--- src/rtl/rf_pkg.sv ---
// Shared definitions for the register-file write arbiter.
//   RF_ADDR_W       : register address width
//   RF_NREG         : number of register entries (2**RF_ADDR_W)
//   RF_DATA_W       : write data width
//   RF_STARVE_LIMIT : cycles port B may wait with a non-empty buffer before a stall
//   arb_state_e     : arbiter FSM encoding
package rf_pkg;

  localparam int RF_ADDR_W       = 6;
  localparam int RF_NREG         = 64;
  localparam int RF_DATA_W       = 32;
  localparam int RF_STARVE_LIMIT = 4;

  typedef enum logic {
    NORMAL = 1'b0,
    STALL  = 1'b1
  } arb_state_e;

endpackage

--- src/rtl/dec6x64.sv ---
// 6-to-64 one-hot decoder with enable.
//   en   : when low the output is all zeros
//   addr : index of the bit to set
//   dec  : one-hot result
module dec6x64 (
  input  logic        en,
  input  logic [5:0]  addr,
  output logic [63:0] dec
);

  always_comb begin
    dec = '0;
    if (en) dec[addr] = 1'b1;
  end

endmodule

--- src/rtl/rf_wr_fifo2.sv ---
// Two-entry write buffer for the long-latency port.
// Slot 0 is always the head; slot 1 is only valid when slot 0 is, so when the
// head is removed (pop or invalidate) the second entry slides forward.
//   clk, reset         : clock, asynchronous active-high reset (clears valid bits)
//   push, push_addr/data: append an entry (caller guarantees occ < 2)
//   pop                : remove the head
//   inv_en, inv_addr   : drop every valid entry whose address equals inv_addr
//   head_vld/addr/data : current head entry
//   occ                : number of valid entries (0..2)
module rf_wr_fifo2
  import rf_pkg::*;
#(
  parameter int ADDR_W = RF_ADDR_W,
  parameter int DATA_W = RF_DATA_W
) (
  input  logic              clk,
  input  logic              reset,
  input  logic              push,
  input  logic [ADDR_W-1:0] push_addr,
  input  logic [DATA_W-1:0] push_data,
  input  logic              pop,
  input  logic              inv_en,
  input  logic [ADDR_W-1:0] inv_addr,
  output logic              head_vld,
  output logic [ADDR_W-1:0] head_addr,
  output logic [DATA_W-1:0] head_data,
  output logic [1:0]        occ
);

  logic [1:0]        vld_q, vld_d, keep;
  logic [ADDR_W-1:0] addr_q [2];
  logic [ADDR_W-1:0] addr_d [2];
  logic [DATA_W-1:0] data_q [2];
  logic [DATA_W-1:0] data_d [2];

  always_comb begin
    for (int i = 0; i < 2; i++) begin
      keep[i] = vld_q[i] && !(inv_en && (addr_q[i] == inv_addr));
    end
    keep[0] = keep[0] && !pop;

    vld_d  = keep;
    addr_d = addr_q;
    data_d = data_q;

    // Head gone but tail survives: tail becomes the new head.
    if (!keep[0] && keep[1]) begin
      addr_d[0] = addr_q[1];
      data_d[0] = data_q[1];
      vld_d     = 2'b01;
    end

    if (push) begin
      if (!vld_d[0]) begin
        addr_d[0] = push_addr;
        data_d[0] = push_data;
        vld_d[0]  = 1'b1;
      end else if (!vld_d[1]) begin
        addr_d[1] = push_addr;
        data_d[1] = push_data;
        vld_d[1]  = 1'b1;
      end
    end
  end

  always_ff @(posedge clk or posedge reset) begin
    if (reset) vld_q <= 2'b00;
    else       vld_q <= vld_d;
  end

  always_ff @(posedge clk) begin
    addr_q <= addr_d;
    data_q <= data_d;
  end

  assign head_vld  = vld_q[0];
  assign head_addr = addr_q[0];
  assign head_data = data_q[0];
  assign occ       = {1'b0, vld_q[0]} + {1'b0, vld_q[1]};

endmodule

--- src/rtl/rf_write_arbiter.sv ---
// Arbitrates the single register-file write port between the writeback stage
// (port A, priority, no backpressure) and a long-latency unit (port B,
// valid/ready into a 2-entry buffer). A starvation counter forces a one-cycle
// pipeline stall so buffered B writes always drain.
//   clk, reset       : clock, asynchronous active-high reset
//   a_valid/addr/data: writeback request
//   b_valid/addr/data: long-latency request, b_ready = buffer not full
//   rf_we            : registered one-hot write enable (never bit 0)
//   rf_waddr/wdata   : registered address/data of the last granted write
//   stall_pipe       : registered; writeback must hold a_valid low while high
//   err_collide      : sticky; a_valid seen while stall_pipe was high
module rf_write_arbiter
  import rf_pkg::*;
#(
  parameter int ADDR_W       = RF_ADDR_W,
  parameter int NREG         = RF_NREG,
  parameter int DATA_W       = RF_DATA_W,
  parameter int STARVE_LIMIT = RF_STARVE_LIMIT
) (
  input  logic              clk,
  input  logic              reset,
  input  logic              a_valid,
  input  logic [ADDR_W-1:0] a_addr,
  input  logic [DATA_W-1:0] a_data,
  input  logic              b_valid,
  output logic              b_ready,
  input  logic [ADDR_W-1:0] b_addr,
  input  logic [DATA_W-1:0] b_data,
  output logic [NREG-1:0]   rf_we,
  output logic [ADDR_W-1:0] rf_waddr,
  output logic [DATA_W-1:0] rf_wdata,
  output logic              stall_pipe,
  output logic              err_collide
);

  localparam int CNT_W = $clog2(STARVE_LIMIT + 1);
  localparam logic [CNT_W-1:0] CNT_MAX  = CNT_W'(STARVE_LIMIT);
  localparam logic [CNT_W-1:0] CNT_TRIG = CNT_W'(STARVE_LIMIT - 1);

  logic              head_vld;
  logic [ADDR_W-1:0] head_addr;
  logic [DATA_W-1:0] head_data;
  logic [1:0]        occ;
  logic              push, b_grant, starve;

  logic              win_vld_p0, we_en_p0;
  logic [ADDR_W-1:0] win_addr_p0;
  logic [DATA_W-1:0] win_data_p0;
  logic [63:0]       dec_p0;

  logic [NREG-1:0]   we_p1;
  logic [ADDR_W-1:0] waddr_p1;
  logic [DATA_W-1:0] wdata_p1;
  logic              err_q, collide_set;

  arb_state_e        state_q, state_d;
  logic [CNT_W-1:0]  cnt_q, cnt_d;

  // ---- p0: buffer, grant selection and decode ----
  assign b_ready = (occ != 2'd2);
  assign push    = b_valid && b_ready;
  assign b_grant = !a_valid && head_vld;
  assign starve  = head_vld && !b_grant;

  rf_wr_fifo2 #(
    .ADDR_W (ADDR_W),
    .DATA_W (DATA_W)
  ) u_fifo (
    .clk       (clk),
    .reset     (reset),
    .push      (push),
    .push_addr (b_addr),
    .push_data (b_data),
    .pop       (b_grant),
    .inv_en    (a_valid),   // A is program-later: its write kills older B writes to the same reg
    .inv_addr  (a_addr),
    .head_vld  (head_vld),
    .head_addr (head_addr),
    .head_data (head_data),
    .occ       (occ)
  );

  always_comb begin
    win_vld_p0  = a_valid || b_grant;
    win_addr_p0 = a_valid ? a_addr : head_addr;
    win_data_p0 = a_valid ? a_data : head_data;
    // $zero is never written, but the grant still consumes the request.
    we_en_p0    = win_vld_p0 && (win_addr_p0 != '0);
  end

  dec6x64 u_dec (
    .en   (we_en_p0),
    .addr (win_addr_p0[5:0]),
    .dec  (dec_p0)
  );

  always_comb begin
    cnt_d = '0;
    if (starve) cnt_d = (cnt_q < CNT_MAX) ? cnt_q + 1'b1 : cnt_q;
  end

  always_ff @(posedge clk or posedge reset) begin
    if (reset) cnt_q <= '0;
    else       cnt_q <= cnt_d;
  end

  // FSM state register
  always_ff @(posedge clk or posedge reset) begin
    if (reset) state_q <= NORMAL;
    else       state_q <= state_d;
  end

  // FSM next state. The ">=" keeps a saturated counter able to re-trigger a
  // stall if the previous one was lost to a collision.
  always_comb begin
    state_d = state_q;
    case (state_q)
      NORMAL:  if (starve && (cnt_q >= CNT_TRIG)) state_d = STALL;
      STALL:   state_d = NORMAL;
      default: state_d = NORMAL;
    endcase
  end

  // FSM outputs
  always_comb begin
    stall_pipe  = (state_q == STALL);
    collide_set = (state_q == STALL) && a_valid;
  end

  // ---- p1: registered write port ----
  always_ff @(posedge clk or posedge reset) begin
    if (reset) begin
      we_p1    <= '0;
      waddr_p1 <= '0;
      wdata_p1 <= '0;
      err_q    <= 1'b0;
    end else begin
      we_p1 <= dec_p0[NREG-1:0];
      if (win_vld_p0) begin
        waddr_p1 <= win_addr_p0;
        wdata_p1 <= win_data_p0;
      end
      if (collide_set) err_q <= 1'b1;
    end
  end

  assign rf_we       = we_p1;
  assign rf_waddr    = waddr_p1;
  assign rf_wdata    = wdata_p1;
  assign err_collide = err_q;

endmodule
--- config.mk ---
export PLATFORM = asap7
export DESIGN_NAME = rf_write_arbiter
export DESIGN_NICKNAME = d
export VERILOG_FILES = /design/src/rtl/rf_pkg.sv /design/src/rtl/dec6x64.sv /design/src/rtl/rf_wr_fifo2.sv /design/src/rtl/rf_write_arbiter.sv
export SDC_FILE = /design/constraint.sdc
export NUM_CORES = 1
export LEC_CHECK = 0
export ABC_AREA = 1
export BUFFER_PORTS_ARGS = -buffer_cell BUFx3_ASAP7_75t_R
export CAP_MARGIN = 20
export CORE_ASPECT_RATIO = 0.7
export CORE_UTILIZATION = 40
export CORNER = BC
export CTS_BUF_LIST = BUFx2_ASAP7_75t_R BUFx4_ASAP7_75t_R BUFx8_ASAP7_75t_R
export DETAILED_ROUTE_END_ITERATION = 16
export PLACE_DENSITY_LB_ADDON = 0.05
export SLEW_MARGIN = 5
export SYNTH_ARGS = -nofsm -noshare
export SYNTH_HDL_FRONTEND = slang
export SYNTH_HIERARCHICAL = 1
export SYNTH_MINIMUM_KEEP_SIZE = 0
export SYNTH_SLANG_ARGS = --single-unit
export TNS_END_PERCENT = 1
--- constraint.sdc ---
# times in ps, capacitances in fF
create_clock -name clk -period 601 [get_ports clk]
set_clock_uncertainty 15 [all_clocks]
set_input_delay 0 -clock clk [delete_from_list [all_inputs] [get_ports clk]]
set_output_delay 0 -clock clk [all_outputs]
set_load 5 [all_outputs]
* After elaboration in Yosys (flattened, before gate mapping)
Cells that the tools add are included.
Cells by class: add/sub/neg operators 2, $mul 0, div/mod/pow operators 0, magnitude comparators 4, equal/unequal tests 4, shift-type cells 0, multiplexer cells 22, bitwise gates (word level) 2, reductions and logical operators 21
Operators with widths (count):
- $mux W32 | 5
- $mux W64 | 2
- $mux W6 | 5
- $logic_and A1 B1 Y1 | 13
- $eq A6 B6 Y1 | 2
- $mux W12 | 1
- $lt A6 B7 Y1 const B | 1
- $demux W1 S6 | 1
- $ge A6 B1 Y1 const B | 1
- $mux W3 | 2
- $reduce_bool A6 Y1 | 1
- $logic_not A1 Y1 | 5
- $mux W2 | 2
- $add A3 B1 Y3 const B | 1
- $ge A3 B2 Y1 const B | 1
- $lt A3 B3 Y1 const B | 1
- $mux W1 | 3
- $reduce_and A3 Y1 | 1
- $add A1 B1 Y2 | 1
- $ne A2 B1 Y1 const B | 1
- $ne A2 B2 Y1 const B | 1
- $not A1 Y1 | 2
- $pmux W1 S2 | 1
- $logic_or A1 B1 Y1 | 1
Word-level totals: register bits 185, latch bits 0, bits in writable memories 0, ROM bits 0, bits of input ports 80, output and inout bits 105, word-level logic and storage cells 66, memories 0

* Longest topological paths before layout
Gate-level depths: netlist of the first run.
depth in word-level cells 11, gate-level depth with buffers 13, depth with buffers taken out 11

* Modules after synthesis
Netlist of the first run, hierarchy kept.
Modules (own cells, without submodules):
- rf_wr_fifo2 | times used 1, cells an instance 539, area each 66.689 µm², sequential area each 22.920 µm²
- rf_write_arbiter | times used 1, cells an instance 355, area each 60.113 µm², sequential area each 40.562 µm²
- dec6x64 | times used 1, cells an instance 96, area each 9.317 µm², sequential area each 0.000 µm²

* Worst setup path before layout of the first run
OpenSTA, ideal clock, no wires.
kind reg-to-reg, from register u_fifo.vld_q[0], to register u_fifo.vld_q[0], setup time 15.0 ps, arrival time 231.7 ps, required time 571.0 ps, setup slack 339.3 ps, stages on the path, launching flop included 10, path buffers 3, clock period less this slack 261.7 ps, path through DFFASRHQNx1 XOR2x2 INVx1 NAND2x1 AND2x2 BUFx2 BUFx2 BUFx2 INVx1 NAND2x1
On the way: elaborated cells between the ends (all ways) 11, classes of those cells add/sub (1); eq/ne (1); mux (2); reduce/logical (7)
RTL lines:
- start, declared | RTL line rf_wr_fifo2.sv:30 | logic [1:0] vld_q, vld_d, keep;
- start signal, assigned | RTL line rf_wr_fifo2.sv:68 | else vld_q <= vld_d;
- $add A1 B1 Y2 | RTL line rf_wr_fifo2.sv:79 | assign occ = {1'b0, vld_q[0]} + {1'b0, vld_q[1]};
- net occ[0] | RTL line rf_write_arbiter.sv:43 | logic [1:0] occ;
- $ne A2 B2 Y1 | RTL line rf_write_arbiter.sv:60 | assign b_ready = (occ != 2'd2);
- net b_ready | RTL line rf_write_arbiter.sv:26 | output logic b_ready,
- $logic_and A1 B1 Y1 | RTL line rf_write_arbiter.sv:61 | assign push = b_valid && b_ready;
- net push | RTL line rf_write_arbiter.sv:44 | logic push, b_grant, starve;
- $mux W2 | RTL line rf_wr_fifo2.sv:53 | if (push) begin
- net u_fifo.vld_d[0] | RTL line rf_wr_fifo2.sv:30
The timed path passes the listed nets, and every way through them passes these cells. A chain may end at the register's enable or synchronous reset.

* Worst setup path in the final report of the first run
from register u_fifo.vld_q[0], to register u_fifo/data_q[29] (netlist name)
On the way: longest elaborated chain between the ends 8, elaborated cells between the ends (all ways) 12, classes of those cells add/sub (1); eq/ne (1); mux (1); bitwise (1); reduce/logical (8)
Ends and longest elaborated chain:
- $logic_and A1 B1 Y1 | RTL line rf_write_arbiter.sv:62 | assign b_grant = !a_valid && head_vld;
- $logic_not A1 Y1 | RTL line rf_wr_fifo2.sv:40 | keep[0] = keep[0] && !pop;
- $logic_and A1 B1 Y1 | RTL line rf_wr_fifo2.sv:40
- $logic_not A1 Y1 | RTL line rf_wr_fifo2.sv:47 | if (!keep[0] && keep[1]) begin
- $logic_and A1 B1 Y1 | RTL line rf_wr_fifo2.sv:47
- $mux W2 | RTL line rf_wr_fifo2.sv:47
- $not A1 Y1 (no line)
- $reduce_and A3 Y1 (no line) (*)
- end signal, assigned | RTL line rf_wr_fifo2.sv:73 | data_q <= data_d;
- end, declared | RTL line rf_wr_fifo2.sv:33 | logic [DATA_W-1:0] data_q [2];
Every way passes the cells marked *; elsewhere a longest branch is shown, timed or not.

==> results of run 1 <==
[power breakdown]
| part | switching, W | internal [W] |
|---|---|---|
| sequential | 0.0000493 | 0.000622 |
| combinational | 0.000658 | 0.000425 |
| clock | 0.000174 | 0.000156 |
[cell usage in the layout (no fill, tap or decap), types with 3 or more instances in the layout]
| master | n |
|---|---|
| INVx2 | 10 |
| AND2x2 | 50 |
| NAND2x2 | 21 |
| BUFx3 | 190 |
| AO21x1 | 11 |
| DFFHQNx1 | 76 |
| INVx4 | 5 |
| AO221x2 | 9 |
| OAI21x1 | 81 |
| TIEHIx1 | 109 |
| AND3x1 | 3 |
| XOR2x2 | 10 |
| BUFx2 | 404 |
| XNOR2x2 | 5 |
| NAND2x1 | 96 |
| INVx1 | 240 |
| NOR2x2 | 5 |
| NOR2x1 | 78 |
| INVx5 | 3 |
| AOI21x1 | 3 |
| DFFASRHQNx1 | 109 |
| BUFx8 | 19 |
| NAND3x1 | 76 |
| AO221x1 | 23 |
[synthesized netlist by cell type]
| library cell | instances | share of area |
|---|---|---|
| AOI21x1 | 3 | 0.0026 |
| OR2x2 | 1 | 0.00064 |
| NAND3x1 | 76 | 0.090 |
| INVx1 | 241 | 0.077 |
| AND2x2 | 50 | 0.032 |
| NOR2x1 | 79 | 0.051 |
| XNOR2x2 | 5 | 0.0059 |
| DFFHQNx1 | 76 | 0.16 |
| BUFx12f | 4 | 0.0077 |
| TIEHIx1 | 2 | 0.00064 |
| DFFASRHQNx1 | 109 | 0.30 |
| NOR2x2 | 4 | 0.0043 |
| BUFx4f | 2 | 0.0017 |
| NOR3x1 | 1 | 0.0012 |
| OAI21x1 | 81 | 0.069 |
| NAND2x2 | 21 | 0.022 |
| NAND2x1 | 96 | 0.062 |
| AO21x1 | 11 | 0.0071 |
| BUFx2 | 54 | 0.029 |
| AO221x1 | 23 | 0.025 |
| BUFx6f | 7 | 0.0075 |
| XOR2x2 | 10 | 0.012 |
| BUFx3 | 12 | 0.0077 |
| AND3x1 | 3 | 0.0019 |
| AO221x2 | 9 | 0.011 |
| INVx2 | 7 | 0.0030 |
| INVx4 | 2 | 0.0013 |
| AND2x4 | 1 | 0.0011 |
[cells by family after synthesis]
family	Yosys count	share of synthesized area
DFF	185	0.466
xor gates and xnor gates	15	0.0177
other	2	0.000643
and+or+nand+nor	332	0.266
AOI/OAI and AO/OA	127	0.114
buffers and inverters	329	0.135
[cell type report]
type | instances | area (um2)
Clock buffer | 21 | 3.47
Fill cell | 1955 | 145
Clock inverter | 10 | 0.831
Timing Repair Buffer | 592 | 45.9
Tap cell | 112 | 3.27
Inverter | 250 | 11.1
Tie cell | 109 | 4.77
Multi-Input combinational cell | 474 | 54.2
Sequential cell | 185 | 63.5
[worst paths after layout]
kind / startpoint / to / slack [ps] / cells after the start
setup / recovery: u_fifo/vld_q[0] / u_fifo/data_q[29] / 243 / 11
hold / removal: a_addr[0] / rf_waddr[0] / 2 / 5
setup reg to reg: u_fifo/vld_q[0] / u_fifo/data_q[29] / 243 / 11
hold reg to reg: stall_pipe / stall_pipe / 30 / 1
max in group asynchronous: reset / rf_we[7] / 422 / 6
min in group asynchronous: reset / u_fifo/vld_q[0] / 8 / 8
[through the flow]
stage                     utilization  total power (W)  setup slack (ps)  hold slack [ps]  instances
final                           0.563          0.00208               243             2.47       1753
after global placement          0.462          0.00162               256            -11.5       1320
after CTS                       0.534          0.00205               246            -44.3       1623
after detailed placement        0.462          0.00162               255            -11.8       1320
after global routing            0.563          0.00216               229            0.582       1753
after floorplan                     -          0.00154               339            -28.1       1097
[registers in the layout, summed over array words and instances (netlist names), 3 cells and up]
signal            count
u_fifo/data_q        32
cnt_q                 3
u_fifo/head_addr      6
u_fifo/addr_q         6
rf_wdata             32
u_fifo/head_data     32
rf_we                64
rf_waddr              6
[worst reg2reg max path, stage by stage, from the launching register on]
cell,delay [ps]
DFFASRHQNx1,53
INVx1,22
AND2x4,33
NOR2x1,22
INVx1,11
AOI21x1,19
AND2x2,20
INVx2,7
NAND2x1,66
BUFx3,52
OAI21x1,20
BUFx2,16
[per-layer routing]
layer  global-route usage  vias up
M2                  0.215     5446
M3                  0.165      401
M6                      0        0
M7                      0        -
M5                 0.0263        0
M4                 0.0283      134
M1                      -     4089
==> metrics.yaml, run 1 <==
cells_and_area:
  antenna_cells: 0
  num-nets-final: 1709
  area_delta_synth_final_pct: 37.4
  drive_above_1_share: 0.448
  finalInstanceArea_um2: 187
worst_setup_path:
  critPathMaxFanout: 33
  path_cells: "INVx1 -> AND2x4 -> NOR2x1 -> INVx1 -> AOI21x1 -> AND2x2 -> INVx2 -> NAND2x1 -> BUFx3 -> OAI21x1 -> BUFx2"
  crit_buf_inv: 5
  criticalPathCategory: "reg2reg"
  start_kind: "flip-flop"
  crit_arrival_ps: 389
  cp-end-kind: "flip-flop"
  required_ps: 632
  cp_slowest_cell: "NAND2x1"
  slowest_delay_ps: 66
  crit_top_cell: "INVx1"
  cp_top_family: "simple AND/OR/NAND/NOR gates"
cts:
  cts_hold_buf: 272
  cts_tree: "built"
  htree_num_levels: 4
  clk_pin_slew_worst_paths_ps: 15
  cts_buffers: 17
  ctsResizeCount: 0
  clockBufferDepth: 2
  clk_latency_ps: 49
  postCtsSetupBuffers: 0
  root_buffer: "BUFx8"
  clkSinkCount: 185
yosys:
  synth_cell_type_count: 28
  syn-mean-instance-area_um2: 0.137
  synthCells: 990
  ys_seq_elements: 185
  syn_area_um2: 136
  yosysSeqAreaShare: 0.466
  yosys_warnings: 34
detailed_routing:
  wirelength_um: 3050
  topRoutingLayerUsed: "M5"
  wl_m4_um: 202
  wl_m3_um: 1400
  drt_first_iter_violations: 176
  postRouteAntennaNets: 0
  via_per_inst: 5.74
  wl_per_cell_um: 1.74
  dr.pass1.iters: 4
  drc: 0
  vias: 10100
  m2_length_um: 1320
global_route:
  grt-ovfl-total: 0
  grt_pass1_vias: 9357
  grt_first_pass_wirelength_um: 4650
  groute.usage.overall: 0.0883
  grt_start_max_net_pins: 66
worst_hold_path:
  hold_class: "in2reg"
placed_design:
  hpwl_um: 1950
  io_buffer_count: 184
  postPlaceCellArea_um2: 153
  gp_congestion: 0.531
sta:
  max_clock_freq_ghz: 2.79
  slew_viol_final: 0
  rsz0062_at_grt: "false"
  hold_viol_final: 0
  setup_viol: 0
  tightest_slew_ps: 223
  min_period_over_period: 0.596
  tns_ps: 0
  fin_crit_ps: 358
  slew_headroom: 0.302
floorplan:
  row_count: 56
  ios: 185
  start_util: 0.410
  die-area_um2: 419
  fp.dieH_um: 17.4
  core_area_um2: 332
  die_x_um: 24.0
status:
  status: "completed"
power:
  peakVddDrop_mv: 5.96
  p_leak_nw: 97.9
  power_density_mw_per_mm2: 11100
job:
  maxCapViolations: 0
Power figures use the tool's default switching activity.
==> run 2, diff against run 1 <==
--- a/config.mk
+++ b/config.mk
@@ -5,7 +5,7 @@
 export SDC_FILE = /design/constraint.sdc
 export NUM_CORES = 1
 export LEC_CHECK = 0
-export ABC_AREA = 1
+export ABC_AREA = 0
 export BUFFER_PORTS_ARGS = -buffer_cell BUFx3_ASAP7_75t_R
 export CAP_MARGIN = 20
 export CORE_ASPECT_RATIO = 0.7
==> constraint.sdc (replaced) <==
# times in ps, capacitances in fF
create_clock -name clk -period 310 [get_ports clk]
set_clock_uncertainty 15 [all_clocks]
set_input_delay 0 -clock clk [delete_from_list [all_inputs] [get_ports clk]]
set_output_delay 0 -clock clk [all_outputs]
set_load 5 [all_outputs]
==> metrics.yaml, run 2 <==
yosys:
  yosys_warnings: 34
  synth.area.top_cells: "DFFASRHQNx1 33%, DFFHQNx1 18%, INVx1 6.7%, AND2x2 5.7%, AOI22x1 4.4%"
  synth-simple-area-share: 0.155
  syn_area_um2: 127
  synth_comb_area_leader: "compound AO/OA/AOI/OAI gates"
  synthAdderAreaFrac: 0.00104
  yosysTopAreaCellShare: 0.326
  ys.flop_type: "DFFASRHQNx1"
  async_flop_share: 0.589
  synth_most_common_cell: "INVx1"
  synth_cell_type_count: 34
  syn-mean-instance-area_um2: 0.138
  synth_common_cells: "193 x INVx1, 109 x DFFASRHQNx1, 83 x AND2x2"
  yosysSeqAreaShare: 0.501
  synth_compound_gate_area_share: 0.189
  synth_top_area_cell: "DFFASRHQNx1"
  synthCells: 917
  ys_seq_elements: 185
  synthXorXnorAreaFrac: 0.0202
global_route:
  grt_pass1_vias: 9067
  grt-ovfl-total: 0
  grt_start_max_net_pins: 97
  grt_first_pass_wirelength_um: 4500
  groute.usage.overall: 0.0901
power:
  power.internal_w: 0.00273
  switching_power_w: 0.00169
  clkPwrFrac: 0.147
  p_sw_frac: 0.382
  p_leak_nw: 97.2
  power.total_w: 0.00442
  p_seq_frac: 0.336
  power_density_mw_per_mm2: 24100
  peakVddDrop_mv: 10.4
  p_comb_frac: 0.518
worst_setup_path:
  crit_arrival_ps: 351
  slowest_delay_ps: 55
  critPathMaxFanout: 67
  cp-end-kind: "flip-flop"
  start_kind: "flip-flop"
  required_ps: 352
  path_cells: "INVx2 -> BUFx6f -> AND2x2 -> OR3x1 -> OA21x2 -> BUFx2 -> BUFx2 -> BUFx2"
  crit_top_cell: "BUFx2"
  crit_buf_inv: 5
  criticalPathCategory: "reg2reg"
  cp_top_family: "simple AND/OR/NAND/NOR gates"
  cp_slowest_cell: "DFFASRHQNx1"
detailed_routing:
  drt_first_iter_violations: 151
  vias: 10300
  drc: 0
  via_per_inst: 5.91
  postRouteAntennaNets: 0
  wirelength_um: 3140
  dr.pass1.iters: 4
  wl_per_cell_um: 1.80
sta:
  tightest_slew_ps: 249
  slew_viol_final: 0
  min_period_over_period: 0.996
  setup_viol: 0
  rsz0062_at_grt: "false"
  fin_crit_ps: 309
  max_clock_freq_ghz: 3.24
  tns_ps: 0
  slew_headroom: 0.221
  hold_viol_final: 0
cells_and_area:
  num-nets-final: 1707
  largest_register_ffs: 64
  antenna_cells: 0
  final_common_cell: "BUFx2"
  final_cell_mix: "480 x BUFx2, 197 x BUFx3, 191 x INVx1, 109 x DFFASRHQNx1, 109 x TIEHIx1"
  area_delta_synth_final_pct: 45.1
  drive_above_1_share: 0.542
  finalInstanceArea_um2: 184
floorplan:
  core_area_um2: 309
  fp.dieH_um: 16.9
  ios: 185
  start_util: 0.409
  die_x_um: 23.3
  row_count: 54
  die-area_um2: 393
cts:
  clk_pin_slew_worst_paths_ps: 15
  postCtsSetupBuffers: 0
  clkSinkCount: 185
  cts_buffers: 17
  clockBufferDepth: 2
  clk_latency_ps: 61
  cts_tree: "built"
  root_buffer: "BUFx4"
  htree_num_levels: 4
placed_design:
  postPlaceCellArea_um2: 144
  hpwl_um: 1940
  io_buffer_count: 184
  gp_congestion: 0.541
job:
  maxCapViolations: 0
status:
  status: "completed"
worst_hold_path:
  hold_class: "in2reg"
run 2: cell types whose count changed after synthesis, moves of 39 or more:
cell     delta
OA21x2     +39
OR3x1      +42
INVx1      -48
OAI21x1    -78
NAND3x1    -76
NAND2x1    -88
run 2: worst paths after layout:
path | startpoint | end | slack (ps) | cells after the start
max in group asynchronous | reset | rf_wdata[8] | 180 | 9
max reg2reg | u_fifo/vld_q[0] | rf_wdata[28] | 1 | 8
min | a_valid | cnt_q[0] | 6 | 5
max | u_fifo/vld_q[0] | rf_wdata[28] | 1 | 8
min in group asynchronous | reset | u_fifo/vld_q[0] | 7 | 9
min reg2reg | u_fifo/head_data[11] | u_fifo/head_data[11] | 20 | 1
run 2: worst min-delay path, cell delays in order:
cell    delay, ps
BUFx2          11
BUFx3          22
BUFx2          23
BUFx6f         17
AND3x1         14
run 2: cell type report:
class                           count  area (um2)
Clock buffer                       21        3.40
Clock inverter                     11        1.22
Fill cell                        1649         126
Inverter                          197        8.84
Multi-Input combinational cell    438        46.2
Sequential cell                   185        63.5
Tap cell                          108        3.15
Tie cell                          109        4.77
Timing Repair Buffer              679        52.7
run 2: power groups by stage:
stage               Clock [W]  Sequential, W  Combinational [W]
floorplan                   0        0.00148            0.00176
global placement            0        0.00151            0.00189
detailed placement          0        0.00151            0.00190
CTS                  0.000660        0.00148            0.00215
global route         0.000683        0.00150            0.00239
finish               0.000649        0.00148            0.00229
run 2: routing by layer:
metal | GRT usage | wire, um | up-vias
M7 | 0 | 0 | -
M6 | 0 | 0 | 0
M5 | 0.0289 | 118 | 0
M4 | 0.0283 | 225 | 152
M3 | 0.169 | 1520 | 529
M2 | 0.218 | 1280 | 5509
M1 | - | - | 4144
run 2: cell families (layout without fill, tap and decap cells):
logic type	after synthesis	after routing
AOI/OAI and AO/OA	204	204
xor gates and xnor gates	15	15
adders and majority gates	1	1
buffers and inverters	292	908
DFF	185	185
other	2	109
and+or+nand+nor	218	218
run 2: metrics by stage:
step / instances / hold WS (ps) / utilization / worst slack (ps)
3_3_place_gp: 1238 / -9.91 / 0.466 / 35.4
6_report: 1748 / 5.87 / 0.594 / 1.11
3_5_place_dp: 1238 / -10.8 / 0.466 / 34.4
4_1_cts: 1526 / -32.7 / 0.541 / 40.7
2_1_floorplan: 1024 / -28.1 / - / 37.9
5_1_grt: 1748 / 3.71 / 0.594 / 0.935
run 2: timing repair:
action                                 4_1_cts  5_1_grt
hold buffers                               256      222
endpoints found under the hold margin      265      121
gates resized for setup                      0        0
==> run 3, diff against run 2 <==
==> constraint.sdc (replaced) <==
# times in ps, capacitances in fF
create_clock -name clk -period 330 [get_ports clk]
set_clock_uncertainty 15 [all_clocks]
set_input_delay 0 -clock clk [delete_from_list [all_inputs] [get_ports clk]]
set_output_delay 0 -clock clk [all_outputs]
set_load 5 [all_outputs]
==> metrics.yaml, run 3 (same netlist as run 2, synthesis figures left out) <==
worst_setup_path:
  crit_buf_inv: 4
  start_kind: "flip-flop"
  required_ps: 368
  slowest_delay_ps: 60
  criticalPathCategory: "reg2reg"
  cp-end-kind: "flip-flop"
  crit_top_cell: "BUFx2"
  cp_slowest_cell: "AND2x2"
  reg2reg_depth: 9
  cp_top_family: "simple AND/OR/NAND/NOR gates"
  critPathMaxFanout: 38
  reg2reg_slack_ps: 38
  reg2reg_from: "u_fifo/vld_q[0]"
  r2r_end: "u_fifo/data_q[17]"
  path_cells: "XOR2x2 -> INVx1 -> NAND2x1 -> AND2x2 -> AND2x2 -> AO21x2 -> BUFx2 -> BUFx2 -> BUFx2"
  crit_arrival_ps: 329
cts:
  clk_pin_slew_worst_paths_ps: 15
  htree_num_levels: 4
  root_buffer: "BUFx4"
  ctsResizeCount: 0
  clockBufferDepth: 2
  cts_buffers: 17
  clk_latency_ps: 61
  cts_tree: "built"
  clkSinkCount: 185
detailed_routing:
  via_per_inst: 5.91
  wl_per_cell_um: 1.79
  drt_first_iter_violations: 166
  dr.pass1.iters: 4
  drc: 0
  postRouteAntennaNets: 0
  vias: 10200
  wirelength_um: 3100
placed_design:
  postPlaceCellArea_um2: 144
  hpwl_um: 1890
  io_buffer_count: 184
  gp_congestion: 0.539
  dpl.cell_count: 1234
sta:
  fin_crit_ps: 292
  tns_ps: 0
  tightest_slew_ps: 186
  min_period_over_period: 0.883
  hold_viol_final: 0
  slew_headroom: 0.419
  rsz0062_at_grt: "false"
  worst_hold_slack_ps: 6.36
  setup_viol: 0
  slew_viol_final: 0
  max_clock_freq_ghz: 3.43
cells_and_area:
  final_cell_mix: "468 x BUFx2, 195 x BUFx3, 192 x INVx1, 109 x DFFASRHQNx1, 109 x TIEHIx1"
  final_common_cell: "BUFx2"
  num-nets-final: 1692
  antenna_cells: 0
  finalInstanceArea_um2: 183
  largest_register_ffs: 64
  drive_above_1_share: 0.537
  stdcell_count: 1733
  area_delta_synth_final_pct: 44.2
floorplan:
  ios: 185
  row_count: 54
  die_x_um: 23.3
  core_area_um2: 309
  die-area_um2: 393
  start_util: 0.409
  fp.dieH_um: 16.9
power:
  power.internal_w: 0.00252
  power_density_mw_per_mm2: 22500
  switching_power_w: 0.00158
  p_comb_frac: 0.513
  p_sw_frac: 0.386
  clkPwrFrac: 0.147
  p_leak_nw: 96.1
  peakVddDrop_mv: 10.0
  p_seq_frac: 0.340
job:
  maxCapViolations: 0
worst_hold_path:
  hp-start: "a_addr[2]"
  hold_class: "in2reg"
  min_to: "rf_we[11]"
  whs_path_depth: 7
status:
  status: "completed"
global_route:
  grt-ovfl-total: 0
  grt_pass1_vias: 8915
  grt_first_pass_wirelength_um: 4480
  groute.usage.overall: 0.0897
  grt_start_max_net_pins: 92
run 3: changes by cell type in the layout (fill, tap and decap cells not counted):
cell       before  now
INVx4           6    4
BUFx6f          4    2
CKINVDCx8       0    1
BUFx8          18   17
BUFx3         197  195
BUFx2         480  468
INVx1         191  192
INVx3           0    2
run 3: routing by layer:
metal,track usage,wire length (um)
M7,0,0
M4,0.0280,223
M3,0.165,1460
M5,0.0290,104
M2,0.221,1310
M6,0,0
run 3: worst reg2reg max path, stage delays in order (launching register included):
cell,delay [ps]
DFFASRHQNx1,54
XOR2x2,31
INVx1,6
NAND2x1,12
AND2x2,38
AND2x2,61
AO21x2,31
BUFx2,13
BUFx2,12
BUFx2,12
run 3: power by group through the flow:
| stage | clock [W] | combinational, W | sequential [W] |
|---|---|---|---|
| finish | 0.000605 | 0.00210 | 0.00139 |
| global route | 0.000635 | 0.00221 | 0.00141 |
| CTS | 0.000613 | 0.00200 | 0.00139 |
| detailed placement | 0 | 0.00176 | 0.00142 |
| global placement | 0 | 0.00175 | 0.00142 |
| floorplan | 0 | 0.00165 | 0.00139 |
run 3: metrics by stage:
stage	utilization	power [W]	setup WS, ps
floorplan	-	0.00305	57.9
global placement	0.465	0.00317	47.5
detailed placement	0.465	0.00318	47.2
CTS	0.540	0.00401	57.6
global route	0.590	0.00425	28.2
finish	0.590	0.00410	38.5
run 3: cell type report:
type | count | area, um2
well taps | 108 | 3.15
repair buffers | 664 | 51.4
inverters | 197 | 8.84
clock inverters | 13 | 1.56
tie cells | 109 | 4.77
multi-input cells | 438 | 46.2
fillers | 1707 | 127
flip-flops and latches | 185 | 63.5
clock buffers | 19 | 3.15
run 3: worst max path at each step:
stage	depth (start not counted)	endpoint	from
after floorplan	12	u_fifo/addr_q[0]	u_fifo/vld_q[0]
after global placement	8	u_fifo/data_q[24]	a_valid
after detailed placement	8	u_fifo/data_q[25]	a_valid
after CTS	7	u_fifo/addr_q[2]	u_fifo/vld_q[0]
after global routing	9	u_fifo/data_q[17]	u_fifo/vld_q[0]
final	9	u_fifo/data_q[17]	u_fifo/vld_q[0]
run 3: what timing repair did:
| item | in CTS | in global routing |
|---|---|---|
| setup buffers | 0 | 0 |
| hold endpoints to repair | 279 | 128 |
| hold buffers | 256 | 211 |
